**src/rtl/skew_buffer.sv**
```systemverilog
// Input-staging skew/deskew buffer for the systolic array edges: lane i is delayed
// by i (skew) or LANES-1-i (deskew) cycles. Optional SKEW_ZERO_FILL_EN zeroes invalid lanes.

module skew_buffer_lane #(
  parameter int DEPTH  = 4,
  parameter int DATA_W = 32,
  parameter int SEL_W  = 2
) (
  input  logic              clk,
  input  logic              rst,
  input  logic              en,
  input  logic              vld_i,
  input  logic [DATA_W-1:0] data_i,
  input  logic [SEL_W-1:0]  tap_i,
  output logic              vld_o,
  output logic [DATA_W-1:0] data_o
);

  logic [DEPTH-1:0]             vld_q;
  logic [DEPTH-1:0][DATA_W-1:0] data_q;

  always_ff @(posedge clk or posedge rst) begin
    if (rst) begin
      vld_q  <= '0;
      data_q <= '0;
    end else if (en) begin
      vld_q  <= {vld_q[DEPTH-2:0], vld_i};
      data_q <= {data_q[DEPTH-2:0], data_i};
    end
  end

  assign vld_o  = vld_q[tap_i];
  assign data_o = data_q[tap_i];

endmodule

module skew_buffer #(
  parameter int LANES  = 4,
  parameter int DATA_W = 32
) (
  input  logic                    clk,
  input  logic                    rst,
  input  logic                    en,
  input  logic                    mode,
  input  logic                    in_valid,
  output logic                    in_ready,
  input  logic [LANES*DATA_W-1:0] in_data,
  output logic [LANES-1:0]        out_valid,
  output logic [LANES*DATA_W-1:0] out_data,
  output logic                    busy,
  output logic                    done
);

  localparam int CNT_W = $clog2(LANES + 1);
  localparam int SEL_W = $clog2(LANES);

  if (LANES < 2) begin : g_bad_lanes
    $error("skew_buffer: LANES must be >= 2");
  end

  logic [CNT_W-1:0] cnt_q, cnt_d;
  logic             active_mode_q, active_mode_d;
  logic             done_q, done_d;
  logic             acc;

  assign busy     = (cnt_q != '0);
  // Direction changes wait for the pipe to drain so taps never mix modes.
  assign in_ready = !busy | (mode == active_mode_q);
  assign acc      = in_valid & in_ready & en;
  assign done     = done_q;

  always_comb begin
    cnt_d         = cnt_q;
    active_mode_d = active_mode_q;
    done_d        = 1'b0;
    if (acc) begin
      cnt_d = CNT_W'(LANES);
      if (!busy) active_mode_d = mode;
    end else if (en && busy) begin
      cnt_d  = cnt_q - CNT_W'(1);
      done_d = (cnt_q == CNT_W'(1));
    end
  end

  always_ff @(posedge clk or posedge rst) begin
    if (rst) begin
      cnt_q         <= '0;
      active_mode_q <= 1'b0;
      done_q        <= 1'b0;
    end else begin
      cnt_q         <= cnt_d;
      active_mode_q <= active_mode_d;
      done_q        <= done_d;
    end
  end

  for (genvar i = 0; i < LANES; i++) begin : g_lane
    localparam logic [SEL_W-1:0] TAP_SKW = SEL_W'(i);
    localparam logic [SEL_W-1:0] TAP_DSK = SEL_W'(LANES - 1 - i);

    logic              vld;
    logic [DATA_W-1:0] data;

    skew_buffer_lane #(
      .DEPTH  (LANES),
      .DATA_W (DATA_W),
      .SEL_W  (SEL_W)
    ) u_lane (
      .clk    (clk),
      .rst    (rst),
      .en     (en),
      .vld_i  (acc),
      .data_i (in_data[i*DATA_W +: DATA_W]),
      .tap_i  (active_mode_q ? TAP_DSK : TAP_SKW),
      .vld_o  (vld),
      .data_o (data)
    );

    assign out_valid[i] = vld;
`ifdef SKEW_ZERO_FILL_EN
    assign out_data[i*DATA_W +: DATA_W] = vld ? data : '0;
`else
    assign out_data[i*DATA_W +: DATA_W] = data;
`endif
  end

endmodule

```
**config.mk**
```make
export PLATFORM = ihp-sg13g2
export DESIGN_NAME = skew_buffer
export DESIGN_NICKNAME = d
export VERILOG_FILES = /design/src/rtl/skew_buffer.sv
export SDC_FILE = /design/constraint.sdc
export NUM_CORES = 1
export LEC_CHECK = 0
export BUFFER_PORTS_ARGS = -buffer_cell sg13g2_buf_2
export CAP_MARGIN = 20
export CORE_MARGIN = 22
export CORE_UTILIZATION = 40
export DETAILED_ROUTE_END_ITERATION = 8
export GPL_TIMING_DRIVEN = 0
export RECOVER_POWER = 50
export REMOVE_ABC_BUFFERS = 1
export SETUP_SLACK_MARGIN = 0.2
export SLEW_MARGIN = 20
export SYNTH_ARGS = -nofsm -noshare
export SYNTH_HDL_FRONTEND = slang
export SYNTH_SLANG_ARGS = --single-unit
```
**constraint.sdc**
```tcl
create_clock -name clk -period 15.75 [get_ports clk]
set_input_delay 2.3625 -clock clk [delete_from_list [all_inputs] [get_ports clk]]
set_output_delay 2.3625 -clock clk [all_outputs]
set_load 0.1 [all_outputs]
```
==> results.json, run 1 <==
{
  "ant_nets": 0,
  "maxSlewViolCount": 0,
  "grt_pass1_vias": 11940,
  "crit_arrival_ns": 2.94,
  "hpwlAfterDp_um": 43710,
  "drc": 0,
  "holdCritStartpoint": "g_lane[3].u_lane.data_q[50]",
  "required_ns": 13.39,
  "grt_first_pass_wirelength_um": 88700,
  "status": "finished with violations",
  "tightest_slew_ns": 0.4286,
  "leakage_nw": 3051,
  "htree_levels": 4,
  "cts_setup_buffers": 0,
  "drtPass1Iterations": 4,
  "wl_per_cell_um": 36.85,
  "ys_ff_latch": 457,
  "synth_cells": 1138,
  "crit_fanout": 5,
  "layout_common_cells": "mux2_1 (584), dfrbpq_1 (457), buf_2 (265), buf_1 (186), buf_16 (82)",
  "io_pins": 268,
  "rsz0062_at_grt": "false",
  "dp.cells": 1518,
  "failed_checks": "fanout limit",
  "finalCritPeriodShare": 0.3364,
  "area_growth_pct": 19.56,
  "critPathCaptureType": "output port",
  "clk_path_buf_depth": 3,
  "hp-class": "flip-flop to flip-flop",
  "crit_top_cell": "buf_2",
  "hold_viol": 0,
  "tns_ns": 0,
  "dieArea_sq_mm": 0.1127,
  "powerDensity_mw_per_mm2": 97.68,
  "ctsRootBufferMaster": "buf_16",
  "syn_avg_cell_area_sq_um": 29.91,
  "dr_wl_metal4_um": 280,
  "grt_remaining_overflow": 0,
  "synth-seq-area-share": 0.6578,
  "cp_cell_sequence": "buf_2, xnor2_1, or2_1, buf_2",
  "viasPerCell": 6.478,
  "final_common_cell": "mux2_1",
  "synth_cell_types": 17,
  "vias": 10370,
  "placed_cell_area_sq_mm": 0.03697,
  "crit_type": "input pin to output port",
  "finalSetupViolCount": 0,
  "die_h_um": 335.7,
  "finClkSkew_ns": 0.01651,
  "synth_area_sq_mm": 0.03403,
  "tapCellCount": 0,
  "cts_tree": "done",
  "layout-drive-gt1-share": 0.2167,
  "clk-insertion-delay-late_ns": 0.34,
  "drt_iter0_markers": 409,
  "totalPowerFinal_w": 0.003975,
  "clock_sinks": 457,
  "grt_usage": 0.06866,
  "yosys_warnings": 1,
  "routed_wl_um": 58990,
  "core_region_area_sq_mm": 0.08370,
  "port_buffers": 267,
  "fp-row-count": 76,
  "slowest_stage": "buf_2",
  "numCtsBuffers": 75,
  "drv_cap": 0,
  "grt_max_degree": 17,
  "slew_headroom": 0.8291,
  "clkSlewWorstSetupHoldPaths_ns": 0.02,
  "die_x_um": 335.7,
  "reg2reg_from": "active_mode_q",
  "diodes": 0,
  "start_kind": "input pin",
  "antenna_found_initial": 0,
  "max_freq_mhz": 188.7,
  "fin_crit_ns": 5.299,
  "startpoint": "mode",
  "place.gp.congestion": 0.5430,
  "start_util": 0.4066,
  "peakVddDrop_mv": 1.227,
  "routedLengthmetal2_um": 30170,
  "drv_fanout": 1,
  "hold_buffers": 0,
  "cpPeakStageDelay_ns": 0.21,
  "num-nets-final": 1728,
  "finalInstanceArea_sq_mm": 0.04069,
  "cts-resized-gates": 0,
  "instances_no_fill": 1601,
  "wl_metal3_um": 28550
}
## where the power goes
group | switching (W) | internal [W]
Sequential | 0.0000703 | 0.00179
Clock | 0.000359 | 0.000756
Combinational | 0.000688 | 0.000312
## per-layer routing
| metal | up-vias | global-route usage | part of all wire |
|---|---|---|---|
| Metal5 | - | 0 | 0.000017 |
| Metal4 | 2 | 0 | 0.0047 |
| Metal3 | 40 | 0.1179 | 0.48 |
| Metal2 | 4951 | 0.1608 | 0.51 |
| Metal1 | 5378 | - | - |
## area by class of cell
class                           count  area [sq um]
Clock inverter                      1         5.443
Inverter                            7         38.10
Clock buffer                       82          3720
Fill cell                        4350         43010
Multi-Input combinational cell    603         10780
Timing Repair Buffer              451          3754
Sequential cell                   457         22390
## per-stage QoR
step	hold WS, ns	utilization	worst slack [ns]
final	0.3094	0.4861	10.45
after global routing	0.2930	0.4861	10.43
after CTS	0.2790	0.4862	10.46
after detailed placement	0.3049	0.4417	10.46
after global placement	0.3056	0.4257	2.600
after floorplan	0.2942	-	5.500
## worst paths after layout
| check | end | slack (ns) | depth (start not counted) |
|---|---|---|---|
| worst min register to register | g_lane[3].u_lane.data_q[82] | 0.31 | 1 |
| max in group asynchronous | g_lane[1].u_lane.data_q[48] | 12.22 | 8 |
| min in group asynchronous | g_lane[3].u_lane.data_q[83] | 2.71 | 5 |
| worst max-delay path | in_ready | 10.45 | 4 |
| worst max register to register | cnt_q[0] | 14.02 | 7 |
| worst min-delay path | g_lane[3].u_lane.data_q[82] | 0.31 | 1 |
## Yosys cell counts
master	instances	area [sq um]
mux2_1	584	10600
dfrbpq_1	457	22390
buf_2	43	390.1
buf_4	18	261.3
inv_1	7	38.10
buf_8	6	141.5
buf_1	4	29.03
o21ai_1	4	36.29
nand2_1	3	21.77
nor3_1	3	27.22
a221oi_1	2	29.03
and2_1	2	18.14
a21o_1	1	12.70
nand2b_1	1	9.072
nor4_1	1	10.89
or2_1	1	9.072
xnor2_1	1	14.52
## critical path: cells and delay by family
family | cells | cell delay [ns]
XOR/XNOR | 1 | 0.16
AND/OR/NAND/NOR | 1 | 0.13
buffers and inverters | 2 | 0.28
## flip-flops by register name (all words and copies together), names as in the netlist
signal                cells
g_lane.u_lane.vld_q       4
cnt_q                     3
g_lane.u_lane.data_q    448
active_mode_q             1
done                      1
## cell families after synthesis
family          share of synthesized area
compound gates                   0.002292
xor+xnor                        0.0004265
buf+inv                           0.02527
flops                              0.6578
mux                                0.3114
simple gates                     0.002826
No activity file was read; power rests on OpenSTA's default activity.
==> run 2, diff against run 1 <==
--- a/config.mk
+++ b/config.mk
@@ -5,6 +5,7 @@
 export SDC_FILE = /design/constraint.sdc
 export NUM_CORES = 1
 export LEC_CHECK = 0
+export ABC_AREA = 1
 export BUFFER_PORTS_ARGS = -buffer_cell sg13g2_buf_2
 export CAP_MARGIN = 20
 export CORE_MARGIN = 22
==> constraint.sdc (replaced) <==
create_clock -name clk -period 4.6 [get_ports clk]
set_input_delay 0.69 -clock clk [delete_from_list [all_inputs] [get_ports clk]]
set_output_delay 0.69 -clock clk [all_outputs]
set_load 0.1 [all_outputs]
==> run 2 against run 1 <==
Power grew to 3.4 times the previous value. First-iteration DRC count up 26%. Setup slack got worse by 8.5 ns. Critical endpoint is now out_data[122]. Non-clock buffer count is 68 higher. Highest routed layer is now Metal4. The run still ends with fanout limit unresolved. Combinational power increased to 3.5 times the previous value. Largest power group unchanged. Register-to-register slack lost 11 ns.
==> results.json, run 2 <==
{
  "status": "finished with violations",
  "failed_checks": "fanout limit",
  "grt_remaining_overflow": 0,
  "dieArea_sq_mm": 0.1156,
  "area_growth_pct": 18.13,
  "hp-class": "flip-flop to flip-flop",
  "tightest_slew_ns": 0.4187,
  "synth_top_flop_cell": "dfrbpq_1",
  "powerDensity_mw_per_mm2": 325.7,
  "ctsRootBufferMaster": "buf_16",
  "hold_buffers": 0,
  "fp-row-count": 78,
  "crit_arrival_ns": 2.00,
  "ys_top_cells_by_count": "dfrbpq_1 (457), nand2_1 (297), o21ai_1 (282), mux2_1 (216), inv_1 (156)",
  "cpPeakStageDelay_ns": 0.25,
  "diodes": 0,
  "finalSetupViolCount": 0,
  "place.gp.congestion": 0.5413,
  "maxSlewViolCount": 0,
  "vias": 13040,
  "start_kind": "flip-flop",
  "die_x_um": 340.0,
  "cp_cell_sequence": "buf_1, buf_1, buf_1, buf_1, buf_1, nand2_1, o21ai_1, buf_2",
  "grt_max_degree": 17,
  "yosysTopAreaCell": "dfrbpq_1",
  "slew_headroom": 0.8330,
  "drtPass1Iterations": 4,
  "critPathCaptureType": "output port",
  "clk_path_buf_depth": 3,
  "leakage_nw": 3166,
  "top_register": "g_lane.u_lane.data_q",
  "clk-insertion-delay-late_ns": 0.35,
  "grt_usage": 0.07119,
  "final_common_cell": "dfrbpq_1",
  "grt_pass1_vias": 13750,
  "finClkSkew_ns": 0.02484,
  "hold_viol": 0,
  "numCtsBuffers": 75,
  "clkSlewWorstSetupHoldPaths_ns": 0.03,
  "routed_wl_um": 63420,
  "fin_crit_ns": 2.694,
  "drv_fanout": 1,
  "slowest_stage": "buf_1",
  "drv_cap": 0,
  "antenna_found_initial": 1,
  "yosys_warnings": 1,
  "largest_reg_flops": 448,
  "fin_util": 0.4749,
  "syn_avg_cell_area_sq_um": 20.53,
  "num-nets-final": 2324,
  "ant_nets": 0,
  "core_region_area_sq_mm": 0.08718,
  "crit_type": "flip-flop to output port",
  "tns_ns": 0,
  "crit_top_cell": "buf_1",
  "synth-seq-area-share": 0.6388,
  "finalCritPeriodShare": 0.5857,
  "synth_cells": 1707,
  "io_pins": 268,
  "max_freq_mhz": 371.2,
  "instances_no_fill": 2197,
  "ys_ff_latch": 457,
  "synth_cell_types": 19,
  "die_h_um": 340.0,
  "hold_slack_ns": 0.2642,
  "dp.cells": 2114,
  "top_regs": "g_lane.u_lane.data_q: 448 flops, g_lane.u_lane.vld_q: 4 flops, cnt_q: 3 flops",
  "wl_per_cell_um": 28.87,
  "grt_first_pass_wirelength_um": 96670,
  "synth_area_leaders": "dfrbpq_1 (64%), mux2_1 (11%), o21ai_1 (7.3%)",
  "viasPerCell": 5.934,
  "crit_fanout": 8,
  "rsz0062_at_grt": "false",
  "tapCellCount": 0,
  "synth_top_area_frac": 0.6388,
  "hpwlAfterDp_um": 47870,
  "required_ns": 3.91,
  "peakVddDrop_mv": 7.936,
  "layout-drive-gt1-share": 0.1593,
  "yosysMostFrequentCell": "dfrbpq_1",
  "layout_common_cells": "dfrbpq_1 (457), nand2_1 (297), o21ai_1 (282), buf_2 (265), buf_1 (254)",
  "htree_levels": 4,
  "synth_area_sq_mm": 0.03505,
  "drc": 0,
  "cts_setup_buffers": 0,
  "cts-resized-gates": 0,
  "start_util": 0.4020,
  "clock_sinks": 457,
  "port_buffers": 267,
  "drt_iter0_markers": 516,
  "cts_tree": "done"
}
## run 2: worst paths after layout
path | slack (ns) | end | depth (start not counted) | start
max | 1.91 | out_data[122] | 8 | active_mode_q
min | 0.26 | g_lane[1].u_lane.data_q[44] | 2 | g_lane[1].u_lane.data_q[12]
max reg2reg | 3.03 | cnt_q[0] | 9 | active_mode_q
min reg2reg | 0.26 | g_lane[1].u_lane.data_q[44] | 2 | g_lane[1].u_lane.data_q[12]
max in group asynchronous | 2.71 | g_lane[2].u_lane.data_q[14] | 7 | rst
min in group asynchronous | 0.95 | g_lane[1].u_lane.data_q[74] | 4 | rst
## run 2: critical path, delay by kind of cell, from the launching register on
kind	cells	cell delay, ns
compound gates	1	0.05
simple gates	1	0.10
buf+inv	6	1.28
flops	1	0.24
## run 2: area by class of cell
cell class / count / area, sq um
fillers: 4892 / 45780
clock buffers: 82 / 3720
multi-input cells: 982 / 10190
inverters: 156 / 849.1
clock inverters: 1 / 5.443
flip-flops and latches: 457 / 22390
repair buffers: 519 / 4248
## run 2: logic make-up (layout without fill, tap and decap cells)
group                  Yosys count  after routing  synth area share
AO/OA/AOI/OAI                  369            369           0.09552
AND/OR/NAND/NOR                395            395           0.08258
XOR/XNOR                         2              2         0.0008284
buffers and inverters          268            758           0.07041
multiplexers                   216            216            0.1118
flip-flops                     457            457            0.6388
## run 2: where the power goes
group / switching [W] / total (W) / internal (W)
registers: 0.000160 / 0.00612 / 0.00596
clock network: 0.00123 / 0.00382 / 0.00259
logic: 0.00279 / 0.00354 / 0.000742
## run 2: per-stage QoR
| stage | total power [W] | worst slack, ns | instance area (sq um) |
|---|---|---|---|
| finish | 0.01348 | 1.906 | 41400 |
| global route | 0.01394 | 1.607 | 41400 |
| CTS | 0.01359 | 1.763 | 41400 |
| detailed placement | 0.009735 | 2.037 | 37680 |
| global placement | 0.01019 | -6.851 | 35850 |
| floorplan | 0.009053 | -3.977 | 33430 |
## run 2: routing by layer
metal	track usage	vias up	wire, um
Metal1	-	6971	-
Metal2	0.1791	5978	35390
Metal3	0.1118	88	27420
Metal4	0.0006954	0	611
Metal5	0	-	0
==> run 3, diff against run 2 <==
==> constraint.sdc (replaced) <==
create_clock -name clk -period 2.6 [get_ports clk]
set_input_delay 0.39 -clock clk [delete_from_list [all_inputs] [get_ports clk]]
set_output_delay 0.39 -clock clk [all_outputs]
set_load 0.1 [all_outputs]
==> run 3 against run 2 <==
The flow still finishes with violations (fanout limit). Sequential power rose by 76%. Highest routed layer unchanged. Utilization barely moved. First-iteration DRC count rose by 0.97%. Critical path type unchanged.
==> results.json, run 3 (synthesis results as in run 2) <==
{
  "grt_usage": 0.07118,
  "numCtsBuffers": 75,
  "ant_nets": 0,
  "grt_remaining_overflow": 0,
  "critPathCaptureType": "output port",
  "grt_first_pass_wirelength_um": 96670,
  "maxSlewViolCount": 0,
  "drv_fanout": 1,
  "fin_crit_ns": 2.137,
  "fin_ws_ns": 0.4627,
  "crit_type": "flip-flop to output port",
  "drv_cap": 0,
  "finalInstanceArea_sq_mm": 0.04143,
  "top_register": "g_lane.u_lane.data_q",
  "port_buffers": 267,
  "hp-class": "input pin to flip-flop",
  "core_region_area_sq_mm": 0.08718,
  "cts_setup_buffers": 0,
  "leakage_nw": 3166,
  "layout_common_cells": "dfrbpq_1 (457), nand2_1 (297), o21ai_1 (282), buf_2 (265), buf_1 (250)",
  "place.gp.congestion": 0.5413,
  "clkSlewWorstSetupHoldPaths_ns": 0.02,
  "routed_wl_um": 63360,
  "io_pins": 268,
  "clk-insertion-delay-late_ns": 0.35,
  "diodes": 0,
  "n_fill_cell": 4889,
  "clock_sinks": 457,
  "pre_cts_ws_ns": 0.3367,
  "status": "finished with violations",
  "die_x_um": 340.0,
  "cts_tree": "done",
  "placed_cell_area_sq_mm": 0.03768,
  "finClkSkew_ns": 0.02497,
  "start_kind": "flip-flop",
  "tapCellCount": 0,
  "dieArea_sq_mm": 0.1156,
  "layout-drive-gt1-share": 0.1611,
  "max_freq_mhz": 467.9,
  "required_ns": 2.21,
  "antenna_found_initial": 1,
  "totalPowerFinal_w": 0.02387,
  "finalSetupViolCount": 0,
  "grt_max_degree": 17,
  "hold_viol": 0,
  "fp-row-count": 78,
  "htree_levels": 4,
  "crit_fanout": 8,
  "drt_iter0_markers": 521,
  "clk_path_buf_depth": 3,
  "area_growth_pct": 18.21,
  "rsz0062_at_grt": "true",
  "vias": 13040,
  "ctsRootBufferMaster": "buf_16",
  "wl_per_cell_um": 28.84,
  "tightest_slew_ns": 0.4186,
  "num-nets-final": 2324,
  "finalCritPeriodShare": 0.8221,
  "peakVddDrop_mv": 14.03,
  "slew_headroom": 0.8330,
  "largest_reg_flops": 448,
  "start_util": 0.4020,
  "drc": 0,
  "crit_arrival_ns": 1.75,
  "drtPass1Iterations": 6,
  "die_h_um": 340.0,
  "grt_pass1_vias": 13750,
  "failed_checks": "fanout limit",
  "viasPerCell": 5.936,
  "hpwlAfterDp_um": 47870,
  "top_regs": "g_lane.u_lane.data_q: 448 flops, g_lane.u_lane.vld_q: 4 flops, cnt_q: 3 flops",
  "final_common_cell": "dfrbpq_1",
  "powerDensity_mw_per_mm2": 576.1
}
## run 3: worst max-delay path: stages (launching register included)
cell,delay (ns)
dfrbpq_1,0.24
buf_2,0.18
buf_1,0.14
buf_1,0.18
buf_2,0.18
buf_2,0.16
nand2_1,0.07
o21ai_1,0.04
buf_2,0.23
## run 3: metrics by stage
step | TNS [ns] | cells | util | hold WS (ns)
after floorplan | -2837.13 | 1595 | - | 0.2646
after global placement | -5804.97 | 1862 | 0.4112 | 0.2733
after detailed placement | 0 | 2114 | 0.4322 | 0.2771
after CTS | 0 | 2197 | 0.4750 | 0.1750
after global routing | 0 | 2197 | 0.4752 | 0.01061
final | 0 | 2197 | 0.4752 | 0.2072
## run 3: path summary, 6_finish.rpt
path                                                  start                           to  slack, ns  depth (start not counted)
worst min-delay path                            in_data[30]  g_lane[0].u_lane.data_q[30]       0.21                          3
worst min register to register  g_lane[1].u_lane.data_q[12]  g_lane[1].u_lane.data_q[44]       0.27                          2
min in group asynchronous                               rst  g_lane[1].u_lane.data_q[74]       0.64                          4
max in group asynchronous                               rst  g_lane[2].u_lane.data_q[14]       1.02                          7
worst max-delay path                          active_mode_q                 out_data[81]       0.46                          8
worst max register to register                active_mode_q                     cnt_q[0]       1.19                          9
## run 3: what timing repair did
action	CTS	global route
resized for setup	2	6
setup endpoints to repair	4	33
hold buffers	0	0
## run 3: routing by layer
metal	vias to the layer above	global-route usage	wire length, um	share of wire
Metal4	0	0.0006954	736	0.012
Metal2	5971	0.1789	35260	0.56
Metal3	102	0.1119	27360	0.43
Metal5	-	0	0	0
Metal1	6968	-	-	-
## run 3: final cells by class
type,instances,area [sq um],share of cell area
sequential,457,22390,0.5404
clock inverter,1,5.443,0.0001314
timing repair buffer,519,4277,0.1032
clock buffer,82,3720,0.08978
multi-input combinational,982,10190,0.2460
inverter,156,849.1,0.02050
## run 3: report_power, final
part	internal, W	total [W]	switching (W)
combinational	0.00133	0.00627	0.00494
sequential	0.0106	0.0108	0.000284
clock	0.00458	0.00676	0.00218
total	0.0165	0.0239	0.00740
